[src/rtl/hs32_alu_wb.sv]
// HS32 ALU writeback stage: architectural NZCV flag register plus a 2-entry
// in-order register-file write buffer with forwarding lookup and flush.
module hs32_alu_wb (
    input  logic        clk,
    input  logic        reset,
    input  logic        valid_i,
    output logic        ready_o,
    input  logic [31:0] r_i,
    input  logic [3:0]  fl_i,
    input  logic [3:0]  rd_i,
    input  logic        wb_en_i,
    input  logic        fl_en_i,
    output logic [3:0]  flags_o,
    input  logic        rf_busy_i,
    output logic        rf_we_o,
    output logic [3:0]  rf_addr_o,
    output logic [31:0] rf_data_o,
    input  logic [3:0]  fwd_addr_i,
    output logic        fwd_hit_o,
    output logic [31:0] fwd_data_o,
    input  logic        flush_i,
    output logic [1:0]  count_o
);

    typedef enum logic [1:0] {
        EMPTY = 2'd0,
        ONE   = 2'd1,
        FULL  = 2'd2
    } fifo_state_t;

    fifo_state_t state, state_next;

    // slot 0 is always the oldest pending entry
    logic [3:0]  addr0, addr1;
    logic [31:0] data0, data1;

    logic accept, push, pop;
    logic hit0, hit1;

    assign ready_o = (state != FULL);
    assign count_o = state;
    assign accept  = valid_i && ready_o && !flush_i;
    assign push    = accept && wb_en_i;
    assign pop     = (state != EMPTY) && !rf_busy_i && !flush_i;

    assign rf_we_o   = pop;
    assign rf_addr_o = pop ? addr0 : '0;
    assign rf_data_o = pop ? data0 : '0;

    // Lookup sees only stored entries, so the draining entry is included and
    // the input being accepted this cycle is not.
    assign hit0       = (state != EMPTY) && (addr0 == fwd_addr_i);
    assign hit1       = (state == FULL) && (addr1 == fwd_addr_i);
    assign fwd_hit_o  = hit0 || hit1;
    assign fwd_data_o = hit1 ? data1 : (hit0 ? data0 : '0);

    always_ff @(posedge clk or posedge reset) begin
        if (reset) begin
            state <= EMPTY;
        end else begin
            state <= state_next;
        end
    end

    always_comb begin
        state_next = state;
        if (flush_i) begin
            state_next = EMPTY;
        end else begin
            unique case (state)
                EMPTY:   if (push) state_next = ONE;
                ONE:     if (push && !pop) state_next = FULL;
                         else if (!push && pop) state_next = EMPTY;
                FULL:    if (pop) state_next = ONE;
                default: state_next = EMPTY;
            endcase
        end
    end

    always_ff @(posedge clk or posedge reset) begin
        if (reset) begin
            addr0 <= '0;
            data0 <= '0;
            addr1 <= '0;
            data1 <= '0;
        end else if (!flush_i) begin
            // push only happens when not FULL, so a pop+push lands in slot 0
            if (pop) begin
                if (push) begin
                    addr0 <= rd_i;
                    data0 <= r_i;
                end else begin
                    addr0 <= addr1;
                    data0 <= data1;
                end
            end else if (push) begin
                if (state == EMPTY) begin
                    addr0 <= rd_i;
                    data0 <= r_i;
                end else begin
                    addr1 <= rd_i;
                    data1 <= r_i;
                end
            end
        end
    end

    always_ff @(posedge clk or posedge reset) begin
        if (reset) begin
            flags_o <= '0;
        end else if (accept && fl_en_i) begin
            flags_o <= fl_i;
        end
    end

endmodule
[config.mk]
export PLATFORM = ihp-sg13g2
export DESIGN_NAME = hs32_alu_wb
export DESIGN_NICKNAME = d
export VERILOG_FILES = /design/src/rtl/hs32_alu_wb.sv
export SDC_FILE = /design/constraint.sdc
export NUM_CORES = 1
export LEC_CHECK = 0
export BUFFER_PORTS_ARGS = -buffer_cell sg13g2_buf_2
export CAP_MARGIN = 15
export CELL_PAD_IN_SITES_DETAIL_PLACEMENT = 1
export CELL_PAD_IN_SITES_GLOBAL_PLACEMENT = 1
export CORE_UTILIZATION = 35
export CTS_CLUSTER_DIAMETER = 200
export DETAILED_ROUTE_END_ITERATION = 10
export MAX_ROUTING_LAYER = Metal4
export PLACE_DENSITY_LB_ADDON = 0.1
export SYNTH_ARGS = -nofsm -noshare
export SYNTH_HDL_FRONTEND = slang
export SYNTH_SLANG_ARGS = --single-unit
export TNS_END_PERCENT = 100
[constraint.sdc]
create_clock -name clk -period 1.8 [get_ports clk]
set_clock_uncertainty 0.2 [all_clocks]
set_input_delay 0.09 -clock clk [delete_from_list [all_inputs] [get_ports clk]]
set_output_delay 0.09 -clock clk [all_outputs]
set_load 0.05 [all_outputs]
==> metrics.csv, run 1 <==
stage,metric,value,unit
setup_path,crit_type,reg2out,
drt,route.final.wire_length,19000,um
setup_path,slowest_delay,0.22,ns
drt,antenna_left,0,
placed_design,hpwl,14800,um
power_and_ir_drop,powerDensity,515,nW/um^2
die,fp.dieW,188,um
outcome,violations,max-fanout violations,
die,fp.dieH,188,um
layout,final_nets,669,
layout,layout_common_cells,"mux2_1 (146), buf_2 (124), dfrbpq_1 (75)",
logic_synthesis,synth_nets,439,
setup_path,cpMaxStageDelayCell,dfrbpq_2,
layout,drive_gt1_share,30.3,%
clock_tree,clockBufferDepth,2,
clock_tree,cts_buffers,17,
setup_path,critical-path-top-delay-family,buffers and inverters,
power_and_ir_drop,p_comb_share,14.2,%
die,dieArea,35300,um^2
outcome,outcome,finished with violations,
timing,hold_viol,0,
setup_path,worstPathRequired,1.51,ns
die,start_util,35.5,%
drt,initialDrtViolationCount,108,
timing,maxSlewViolCount,0,
timing,drv_fanout,1,
die,nWellTaps,0,
clock_tree,clkSinkCount,78,
logic_synthesis,synth_seq_area_share,46.7,%
logic_synthesis,ys_seq_elements,78,
die,rows,40,
setup_path,critPathLaunchType,register,
clock_tree,cts_tree,done,
clock_tree,cts_root_buffer,buf_8,
clock_tree,clk_latency,0.29,ns
grt,grt_pass1_vias,4039,
setup_path,cp_max_fo,7,
power_and_ir_drop,power.share.sequential,52.8,%
layout,layout_commonest_cell,mux2_1,
layout,fin_cells,618,
placed_design,place_area,9320,um^2
timing,fmax,598,MHz
timing,worstMarginPinSlew,0.315,ns
logic_synthesis,synth_cell_types,25,
timing,finalCritPeriodShare,92.9,%
grt,overflow,0,
setup_path,cp_data_arrival_time,1.38,ns
worst_hold_path,hold_path.class,in2reg,
die,coreArea,23000,um^2
power_and_ir_drop,power,0.00573,W
placed_design,gp_congestion,0.668,
power_and_ir_drop,vdd_drop_max,5.77,mV
clock_tree,cts.reportedPaths.clkPinSlew,0.03,ns
grt,grt_max_degree,17,
drt,wire_per_inst,30.8,um
clock_tree,htree_levels,4,
power_and_ir_drop,switching_power,0.00110,W
drt,firstDrtPassIters,4,
layout,fin_area,11100,um^2
layout,areaGrowthSynthToFinish,36.1,%
timing,finalSetupViolCount,0,
timing,period_minus_slack,1.67,ns
job,maxCapViolCount,0,
grt,grt_pass1_wl,29100,um
logic_synthesis,syn_area,8180,um^2
logic_synthesis,syn_inst,388,
setup_path,crit_buf_inv,3,
power_and_ir_drop,power.internal,0.00463,W
timing,maxSlewHeadroom,87.5,%
drt,drcViolationCount,0,
drt,routed-via-count,3451,
grt,antenna_found_initial,0,
placed_design,io_buffers,127,
logic_synthesis,synth-main-ff-cell,dfrbpq_1,
grt,grt_util_all_layers,10.1,%
power_and_ir_drop,p_leak,794,nW
drt,vias_per_cell,5.58,
logic_synthesis,synth.avg_cell_area,21.1,um^2
layout,fin_util,48.4,%
setup_path,crit_path_end_kind,primary output,
placed_design,place_inst,542,
setup_path,path_cells,"or2_1, nand2_2, buf_4, buf_1, nor3_1, mux2_1, buf_2",
power_and_ir_drop,pwr-share-clk,33.0,%
die,io_pins,128,
layout,antenna_cells,0,
power_and_ir_drop,swShare,19.3,%
logic_synthesis,synth_warnings,1,
==> power by group through the flow <==
| stage | registers, W | logic, W | clock network [W] |
|---|---|---|---|
| floorplan | 0.00301 | 0.000503 | 0 |
| global placement | 0.00304 | 0.000694 | 0 |
| detailed placement | 0.00305 | 0.000709 | 0 |
| CTS | 0.00303 | 0.000800 | 0.00192 |
| global route | 0.00307 | 0.000882 | 0.00199 |
| finish | 0.00303 | 0.000814 | 0.00189 |
==> tightest hold or removal path: cells and delay by family <==
kind	cells	cell delay [ns]
and+or+nand+nor	2	0.15
buffers and inverters	2	0.21
muxes	1	0.11
==> routing by layer <==
layer,wire (um),vias up,track usage (%)
Metal5,0,-,-
Metal4,93,0,0
Metal3,8700,6,12.0
Metal2,10200,1603,17.8
Metal1,-,1842,-
==> logic make-up after synthesis <==
family,after synthesis,share of synthesized area [%]
multiplexers,146,32.4
buffers and inverters,63,9.01
XOR/XNOR,8,1.42
AO/OA/AOI/OAI,4,0.488
flip-flops,78,46.7
AND/OR/NAND/NOR,89,9.94
==> final cells by class <==
class,count,area [um^2]
Inverter,35,192
Clock buffer,17,749
Fill cell,1461,11900
Multi-Input combinational cell,247,3630
Sequential cell,78,3830
Clock inverter,2,10.9
Timing Repair Buffer,239,2720
==> sequential cells by signal (all words and copies together), names as in the netlist <==
signal and cells:
flags_o 4, addr0 4, addr1 4, count_o 2, data0 32, data1 32
==> path summary, 6_finish.rpt <==
path,slack [ns],cells past startpoint,start,endpoint
hold / removal,0.12,5,wb_en_i,data1[20]$_DFFE_PP0P_
setup / recovery,0.13,7,count_o[0]$_DFFE_PP0P_,fwd_data_o[12]
hold reg to reg,0.13,1,data1[12]$_DFFE_PP0P_,data1[12]$_DFFE_PP0P_
setup reg to reg,0.27,6,count_o[0]$_DFFE_PP0P_,data0[1]$_DFFE_PP0P_
max in group asynchronous,0.67,5,reset,flags_o[3]$_DFFE_PP0P_
min in group asynchronous,0.35,4,reset,data0[10]$_DFFE_PP0P_
==> cell usage after synthesis, types with 2 or more instances <==
master,count,area share [%]
buf_16,6,3.3
and2_1,37,4.1
buf_1,4,0.36
nand3_1,4,0.44
inv_1,35,2.3
buf_4,7,1.2
xnor2_1,5,0.89
or2_1,2,0.22
mux2_1,146,32
buf_2,8,0.89
xor2_1,3,0.53
nor2b_1,2,0.22
nand2_1,3,0.27
o21ai_1,2,0.22
dfrbpq_1,78,47
nand2b_1,2,0.22
buf_8,3,0.87
nor3_1,33,3.7
nor2_1,2,0.18
==> per-stage QoR <==
| step | hold WS (ns) | TNS (ns) | worst slack (ns) |
|---|---|---|---|
| after floorplan | -0.0572 | 0 | 0.300 |
| after global placement | 0.0558 | 0 | 0.288 |
| after detailed placement | 0.0570 | 0 | 0.235 |
| after CTS | 0.113 | 0 | 0.00198 |
| after global routing | 0.141 | -0.00748 | -0.00349 |
| final | 0.124 | 0 | 0.129 |
==> repair_timing <==
action,4_1_cts,5_1_grt
gates resized for setup,6,36
hold buffers,49,0
endpoints found under the setup margin,39,47
hold endpoints to repair,80,0
setup buffers,2,6
pin swaps,1,4
Note: power is estimated with default switching activity, not from simulation.
==> run 2, diff against run 1 <==
- CTS_BUF_LIST: unset -> sg13g2_buf_8
==> run 2 against run 1 <==
  * The run still ends with max-fanout violations unresolved
  * Global-route usage fell by 0.095 points
  * Flip-flop and latch count did not move
  * Setup slack improved by 0.0014 ns
  * Highest routed layer unchanged
  * Critical endpoint is now rf_data_o[13]
  * Combinational power fell by 3.3%
  * First-iteration DRC count fell by 7.4%
  * Largest power group unchanged
  * Total power fell by 14%
==> metrics.csv, run 2 (synthesized netlist as in run 1, its figures left out) <==
stage,metric,value,unit,change
drt,firstDrtPassIters,4,,unchanged
die,rows,40,,unchanged
layout,drive_gt1_share,29.5,%,-0.75 points
clock_tree,cts_root_buffer,buf_8,,
timing,finalCritPeriodShare,92.8,%,about the same
drt,top_layer_used,Metal4,,
timing,setup-tns-final,0,ns,unchanged
clock_tree,cts_buffers,17,,unchanged
drt,routed-via-count,3411,,-1.2%
clock_tree,clkSinkCount,78,,unchanged
die,dieArea,35300,um^2,unchanged
drt,route.final.wire_length,18900,um,-0.66%
clock_tree,cts.reportedPaths.clkPinSlew,0.03,ns,about the same
drt,vias_per_cell,5.59,,+0.14%
setup_path,critPathLaunchType,primary input,,
timing,drv_fanout,1,,unchanged
drt,initialDrtViolationCount,100,,-7.4%
grt,antenna_found_initial,0,,unchanged
die,io_pins,128,,unchanged
timing,hold_viol,0,,unchanged
drt,wire_per_inst,31.0,um,+0.64%
grt,grt_pass1_wl,28900,um,-0.89%
layout,nFillCells,1496,,+2.4%
die,nWellTaps,0,,unchanged
placed_design,io_buffers,127,,unchanged
setup_path,crit_path_end_kind,primary output,,
layout,fin_area,10600,um^2,-5.2%
clock_tree,clk_latency,0.23,ns,-0.06 ns
clock_tree,cts_tree,done,,
outcome,violations,max-fanout violations,,
drt,metal2_length,10300,um,+0.82%
timing,maxSlewViolCount,0,,unchanged
drt,drcViolationCount,0,,unchanged
die,fp.dieH,188,um,unchanged
placed_design,hpwl,14800,um,unchanged
grt,overflow,0,,unchanged
setup_path,cp_data_arrival_time,1.38,ns,about the same
layout,multi_input_area,3620,um^2,-0.20%
outcome,outcome,finished with violations,,
drt,wl_metal3,8550,um,-1.8%
layout,fin_util,45.9,%,-2.5 points
layout,reg_top3,"data0 (32), data1 (32)",,
die,start_util,35.5,%,unchanged
timing,maxSlewHeadroom,87.4,%,-0.095 points
layout,layout_commonest_cell,mux2_1,,
layout,areaGrowthSynthToFinish,29.1,%,
setup_path,cp_max_fo,8,,+1
power_and_ir_drop,vdd_drop_max,4.39,mV,-24%
timing,worstMarginPinSlew,0.317,ns,+0.00239 ns
layout,layout_common_cells,"mux2_1 (146), buf_2 (145), dfrbpq_1 (78)",,
power_and_ir_drop,powerDensity,469,nW/um^2,-9.0%
drt,antenna_left,0,,unchanged
placed_design,place_area,9320,um^2,unchanged
die,coreArea,23000,um^2,unchanged
power_and_ir_drop,p_leak,813,nW,+2.5%
worst_hold_path,hold_path.class,in2async,,
clock_tree,htree_levels,4,,unchanged
placed_design,gp_congestion,0.668,,unchanged
layout,final_nets,661,,-1.2%
timing,finalWorstSetupSlack,0.130,ns,+0.00140 ns
clock_tree,clockBufferDepth,2,,unchanged
timing,fmax,599,MHz,about the same
placed_design,dp_slack,0.235,ns,unchanged
job,maxCapViolCount,0,,unchanged
layout,antenna_cells,0,,unchanged
setup_path,worstPathRequired,1.51,ns,about the same
grt,grt_max_degree,17,,unchanged
grt,grt_pass1_vias,4009,,-0.74%
timing,period_minus_slack,1.67,ns,-0.00140 ns
layout,seq_area,3820,um^2,-0.14%
grt,grt_util_all_layers,10.0,%,-0.095 points
timing,finalSetupViolCount,0,,unchanged
setup_path,crit_type,in2out,,
drt,metal4WireLength,40,um,-57%
die,fp.dieW,188,um,unchanged
[run 2: cell count changes in the layout (fill, tap and decap cells not counted), sizes merged]
cell / previous run / this run
buf: 207 / 201
dlygate4sd3: 49 / 47
[run 2: worst paths after layout]
| kind | startpoint | endpoint | slack (ns) | depth (start not counted) |
|---|---|---|---|---|
| min in group clk | wb_en_i | count_o[0]$_DFFE_PP0P_ | 0.07 | 5 |
| worst max register to register | count_o[0]$_DFFE_PP0P_ | data0[1]$_DFFE_PP0P_ | 0.28 | 5 |
| worst max-delay path | flush_i | rf_data_o[13] | 0.13 | 8 |
| worst min-delay path | reset | data0[10]$_DFFE_PP0P_ | 0.05 | 3 |
| worst min register to register | data0[24]$_DFFE_PP0P_ | data0[24]$_DFFE_PP0P_ | 0.13 | 1 |
| max in group asynchronous | reset | flags_o[3]$_DFFE_PP0P_ | 0.97 | 4 |
[run 2: final cells by class]
class                           count  area share [%]
Clock inverter                      2           0.103
Timing Repair Buffer              231            23.8
Multi-Input combinational cell    247            34.3
Sequential cell                    78            36.2
Clock buffer                       17            3.80
Inverter                           35            1.82
[run 2: worst max-delay path, stage by stage]
cell and delay, ns:
dlygate4sd3_1 0.37, buf_2 0.11, nor2_1 0.09, and2_2 0.18, buf_2 0.13, buf_2 0.14
and2_1 0.12, buf_2 0.14
[run 2: what timing repair did]
action	4_1_cts	5_1_grt
pin swaps	0	1
gates resized for setup	3	8
setup buffers	0	2
hold buffers	47	0
setup endpoints to repair	17	42
hold endpoints to repair	78	0
[run 2: per-stage QoR]
| stage | power [W] | hold slack (ns) | std cells |
|---|---|---|---|
| 2_1_floorplan | 0.00351 | -0.0572 | 388 |
| 3_3_place_gp | 0.00374 | 0.0558 | 542 |
| 3_5_place_dp | 0.00376 | 0.0570 | 542 |
| 4_1_cts | 0.00499 | 0.0437 | 608 |
| 5_1_grt | 0.00515 | 0.0567 | 610 |
| 6_report | 0.00495 | 0.0453 | 610 |
[run 2: layer usage]
layer	vias up	global-route usage (%)
Metal2	1575	17.7
Metal5	-	-
Metal3	12	11.8
Metal1	1824	-
Metal4	0	0
[run 2: power breakdown]
part           total, W  internal, W  switching, W
combinational  0.000787     0.000439      0.000347
sequential      0.00302      0.00284      0.000186
clock           0.00114     0.000689      0.000451
==> run 3, diff against run 2 <==
- clock period: 1.8 -> 1.4 ns (I/O delays scaled with it)
==> run 3 against run 2 <==
  * The run ends with negative hold slack, max-fanout violations, negative setup slack unresolved
  * Count of clock-buffer cells in the layout unchanged
  * Sequential share of layout area is 5.8 points lower
  * Setup slack lost 0.30 ns
  * Critical path type is now reg2out
  * Critical endpoint is now fwd_data_o[30]
  * Highest routed layer unchanged
==> metrics.csv, run 3 (synthesized netlist as in run 1, its figures left out) <==
stage,metric,value,unit,change
drt,vias_per_cell,5.46,,-2.3%
power_and_ir_drop,vdd_drop_max,14.6,mV,+230%
die,dieArea,35300,um^2,unchanged
timing,maxSlewHeadroom,90.5,%,+3.1 points
setup_path,critPathLaunchType,register,,
clock_tree,clkSinkCount,78,,unchanged
grt,antenna_found_initial,0,,unchanged
worst_hold_path,hold_path.class,in2reg,,
power_and_ir_drop,power.share.sequential,58.1,%,-3.0 points
grt,grt_util_all_layers,10.5,%,+0.49 points
layout,antenna_cells,0,,unchanged
setup_path,crit_path_end,fwd_data_o[30],,
setup_path,crit_cells,7,,-1
layout,layout_common_cells,"mux2_1 (145), buf_8 (110), dfrbpq_1 (72)",,
die,io_pins,128,,unchanged
die,fp.dieW,188,um,unchanged
clock_tree,clockBufferDepth,2,,unchanged
layout,fin_area,12600,um^2,+19%
placed_design,place_inst,550,,+1.5%
timing,rsz0062_at_grt,true,,
layout,areaGrowthSynthToFinish,54.0,%,
grt,grt_pass1_wl,30300,um,+4.9%
setup_path,cp_data_arrival_time,1.30,ns,-0.08 ns
drt,metal4WireLength,76,um,+90%
setup_path,r2r-start,count_o[0]$_DFFE_PP0P_,,
setup_path,r2r_end,data0[9]$_DFFE_PP0P_,,
job,maxCapViolCount,0,,unchanged
drt,metal2_length,11300,um,+9.8%
die,rows,40,,unchanged
timing,finalCritPeriodShare,112,%,
power_and_ir_drop,p_comb_share,18.4,%,+2.5 points
placed_design,io_buffers,127,,unchanged
layout,fin_util,54.7,%,+8.8 points
layout,drive_gt1_share,36.9,%,+7.4 points
die,nWellTaps,0,,unchanged
clock_tree,cts_buffers,17,,unchanged
power_and_ir_drop,swShare,21.1,%,+1.2 points
outcome,violations,"negative hold slack, max-fanout violations, negative setup slack",,
setup_path,cp_max_fo,8,,unchanged
grt,overflow,0,,unchanged
clock_tree,cts.reportedPaths.clkPinSlew,0.03,ns,about the same
power_and_ir_drop,power.internal,0.00527,W,+33%
layout,nFillCells,1366,,-8.7%
timing,fmax,635,MHz,
timing,finalSetupViolCount,33,,+33
timing,period_minus_slack,1.57,ns,
placed_design,place_area,9600,um^2,+3.0%
grt,grt_max_degree,17,,unchanged
drt,firstDrtPassIters,4,,unchanged
clock_tree,cts_tree,done,,
clock_tree,htree_levels,4,,unchanged
timing,worstMarginPinSlew,0.238,ns,-0.0789 ns
setup_path,critical-path-top-delay-family,buffers and inverters,,
timing,finalWorstSetupSlack,-0.175,ns,-0.305 ns
layout,fin_cells,647,,+6.1%
setup_path,worstPathRequired,1.13,ns,-0.38 ns
power_and_ir_drop,pwr-share-clk,23.5,%,+0.4 points
drt,drcViolationCount,0,,unchanged
setup_path,path_cells,"xnor2_1, nand3_1, buf_2, buf_8, nor3_1, mux2_1, buf_8",,
drt,antenna_left,0,,unchanged
drt,wire_per_inst,31.3,um,+0.91%
timing,maxSlewViolCount,0,,unchanged
drt,route.final.wire_length,20200,um,+7.0%
setup_path,r2r_slack,0.02,ns,-0.26 ns
drt,initialDrtViolationCount,139,,+39%
die,start_util,35.5,%,unchanged
timing,drv_fanout,1,,unchanged
setup_path,crit_buf_inv,3,,-2
setup_path,crit_type,reg2out,,
outcome,outcome,finished with violations,,
layout,layout_commonest_cell,mux2_1,,
setup_path,critPathLaunch,addr0[3]$_DFFE_PP0P_,,
power_and_ir_drop,p_leak,747,nW,-8.2%
setup_path,reg2regPathDepth,8,,+3
power_and_ir_drop,power,0.00668,W,+35%
placed_design,hpwl,14600,um,-1.2%
timing,hold_viol,3,,+3
placed_design,gp_congestion,0.648,,-3.0%
die,coreArea,23000,um^2,unchanged
clock_tree,cts_root_buffer,buf_8,,
drt,wl_metal3,8830,um,+3.3%
layout,final_nets,685,,+3.6%
timing,holdWs,-0.00487,ns,-0.0501 ns
setup_path,crit_path_end_kind,primary output,,
grt,grt_pass1_vias,4119,,+2.7%
clock_tree,clk_latency,0.23,ns,about the same
setup_path,cpMaxStageDelayCell,dfrbpq_2,,
power_and_ir_drop,powerDensity,531,nW/um^2,+13%
layout,reg_top3,"data0 (32), data1 (32)",,
die,fp.dieH,188,um,unchanged
setup_path,slowest_delay,0.20,ns,-0.17 ns
power_and_ir_drop,switching_power,0.00141,W,+43%
setup_path,crit_top_cell,buf_8,,
drt,routed-via-count,3533,,+3.6%
[run 3: worst min-delay path by stage]
stage,startpoint,to,slack (ns),cells past startpoint
after global placement,flush_i,count_o[0]$_DFFE_PP0P_,0.04,2
after CTS,flush_i,data0[22]$_DFFE_PP0P_,0.01,4
after detailed placement,flush_i,count_o[0]$_DFFE_PP0P_,0.05,2
after global routing,valid_i,flags_o[1]$_DFFE_PP0P_,0.02,4
after floorplan,flush_i,count_o[0]$_DFFE_PP0P_,-0.08,1
final,valid_i,flags_o[0]$_DFFE_PP0P_,-0.005,4
[run 3: routing by layer]
layer | global-route usage, % | share of wire, % | vias up
Metal4 | 0 | 0.38 | 0
Metal1 | - | - | 1892
Metal5 | - | 0 | -
Metal3 | 12.4 | 44 | 13
Metal2 | 18.5 | 56 | 1628
[run 3: worst reg2reg max path: stages (launching register included)]
cell      delay, ns
dfrbpq_2       0.19
or2_1          0.14
buf_2          0.09
nand3_1        0.05
buf_4          0.11
buf_8          0.09
buf_4          0.12
mux2_1         0.17
mux2_1         0.11
[run 3: final cells by class]
type / instances / area, um^2 / share of cell area [%]
repair buffers: 255 / 4290 / 34.0
inverters: 35 / 192 / 1.53
clock buffers: 17 / 401 / 3.19
flip-flops and latches: 78 / 3830 / 30.4
clock inverters: 15 / 81.6 / 0.649
multi-input cells: 247 / 3800 / 30.2
[run 3: per-stage QoR]
step | setup WS [ns] | TNS, ns | hold WS, ns
finish | -0.175 | -4.85 | -0.00487
CTS | -0.182 | -5.24 | 0.0142
floorplan | 0.0255 | 0 | -0.0773
detailed placement | -0.0138 | -0.0230 | 0.0464
global placement | -0.00173 | -0.00173 | 0.0407
global route | -0.280 | -9.77 | 0.0208
[run 3: what timing repair did]
action                                 4_1_cts  5_1_grt
setup buffers                                8       15
setup endpoints to repair                   62      123
hold buffers                                47        0
resized for setup                          120       97
pin swaps                                    5        9
endpoints found under the hold margin       79        0
[run 3: power by group through the flow]
stage	logic [W]	registers [W]	clock network, W
after floorplan	0.000647	0.00387	0
after global placement	0.000949	0.00390	0
after detailed placement	0.000963	0.00391	0
after CTS	0.00115	0.00389	0.00160
after global routing	0.00132	0.00393	0.00170
final	0.00123	0.00388	0.00157
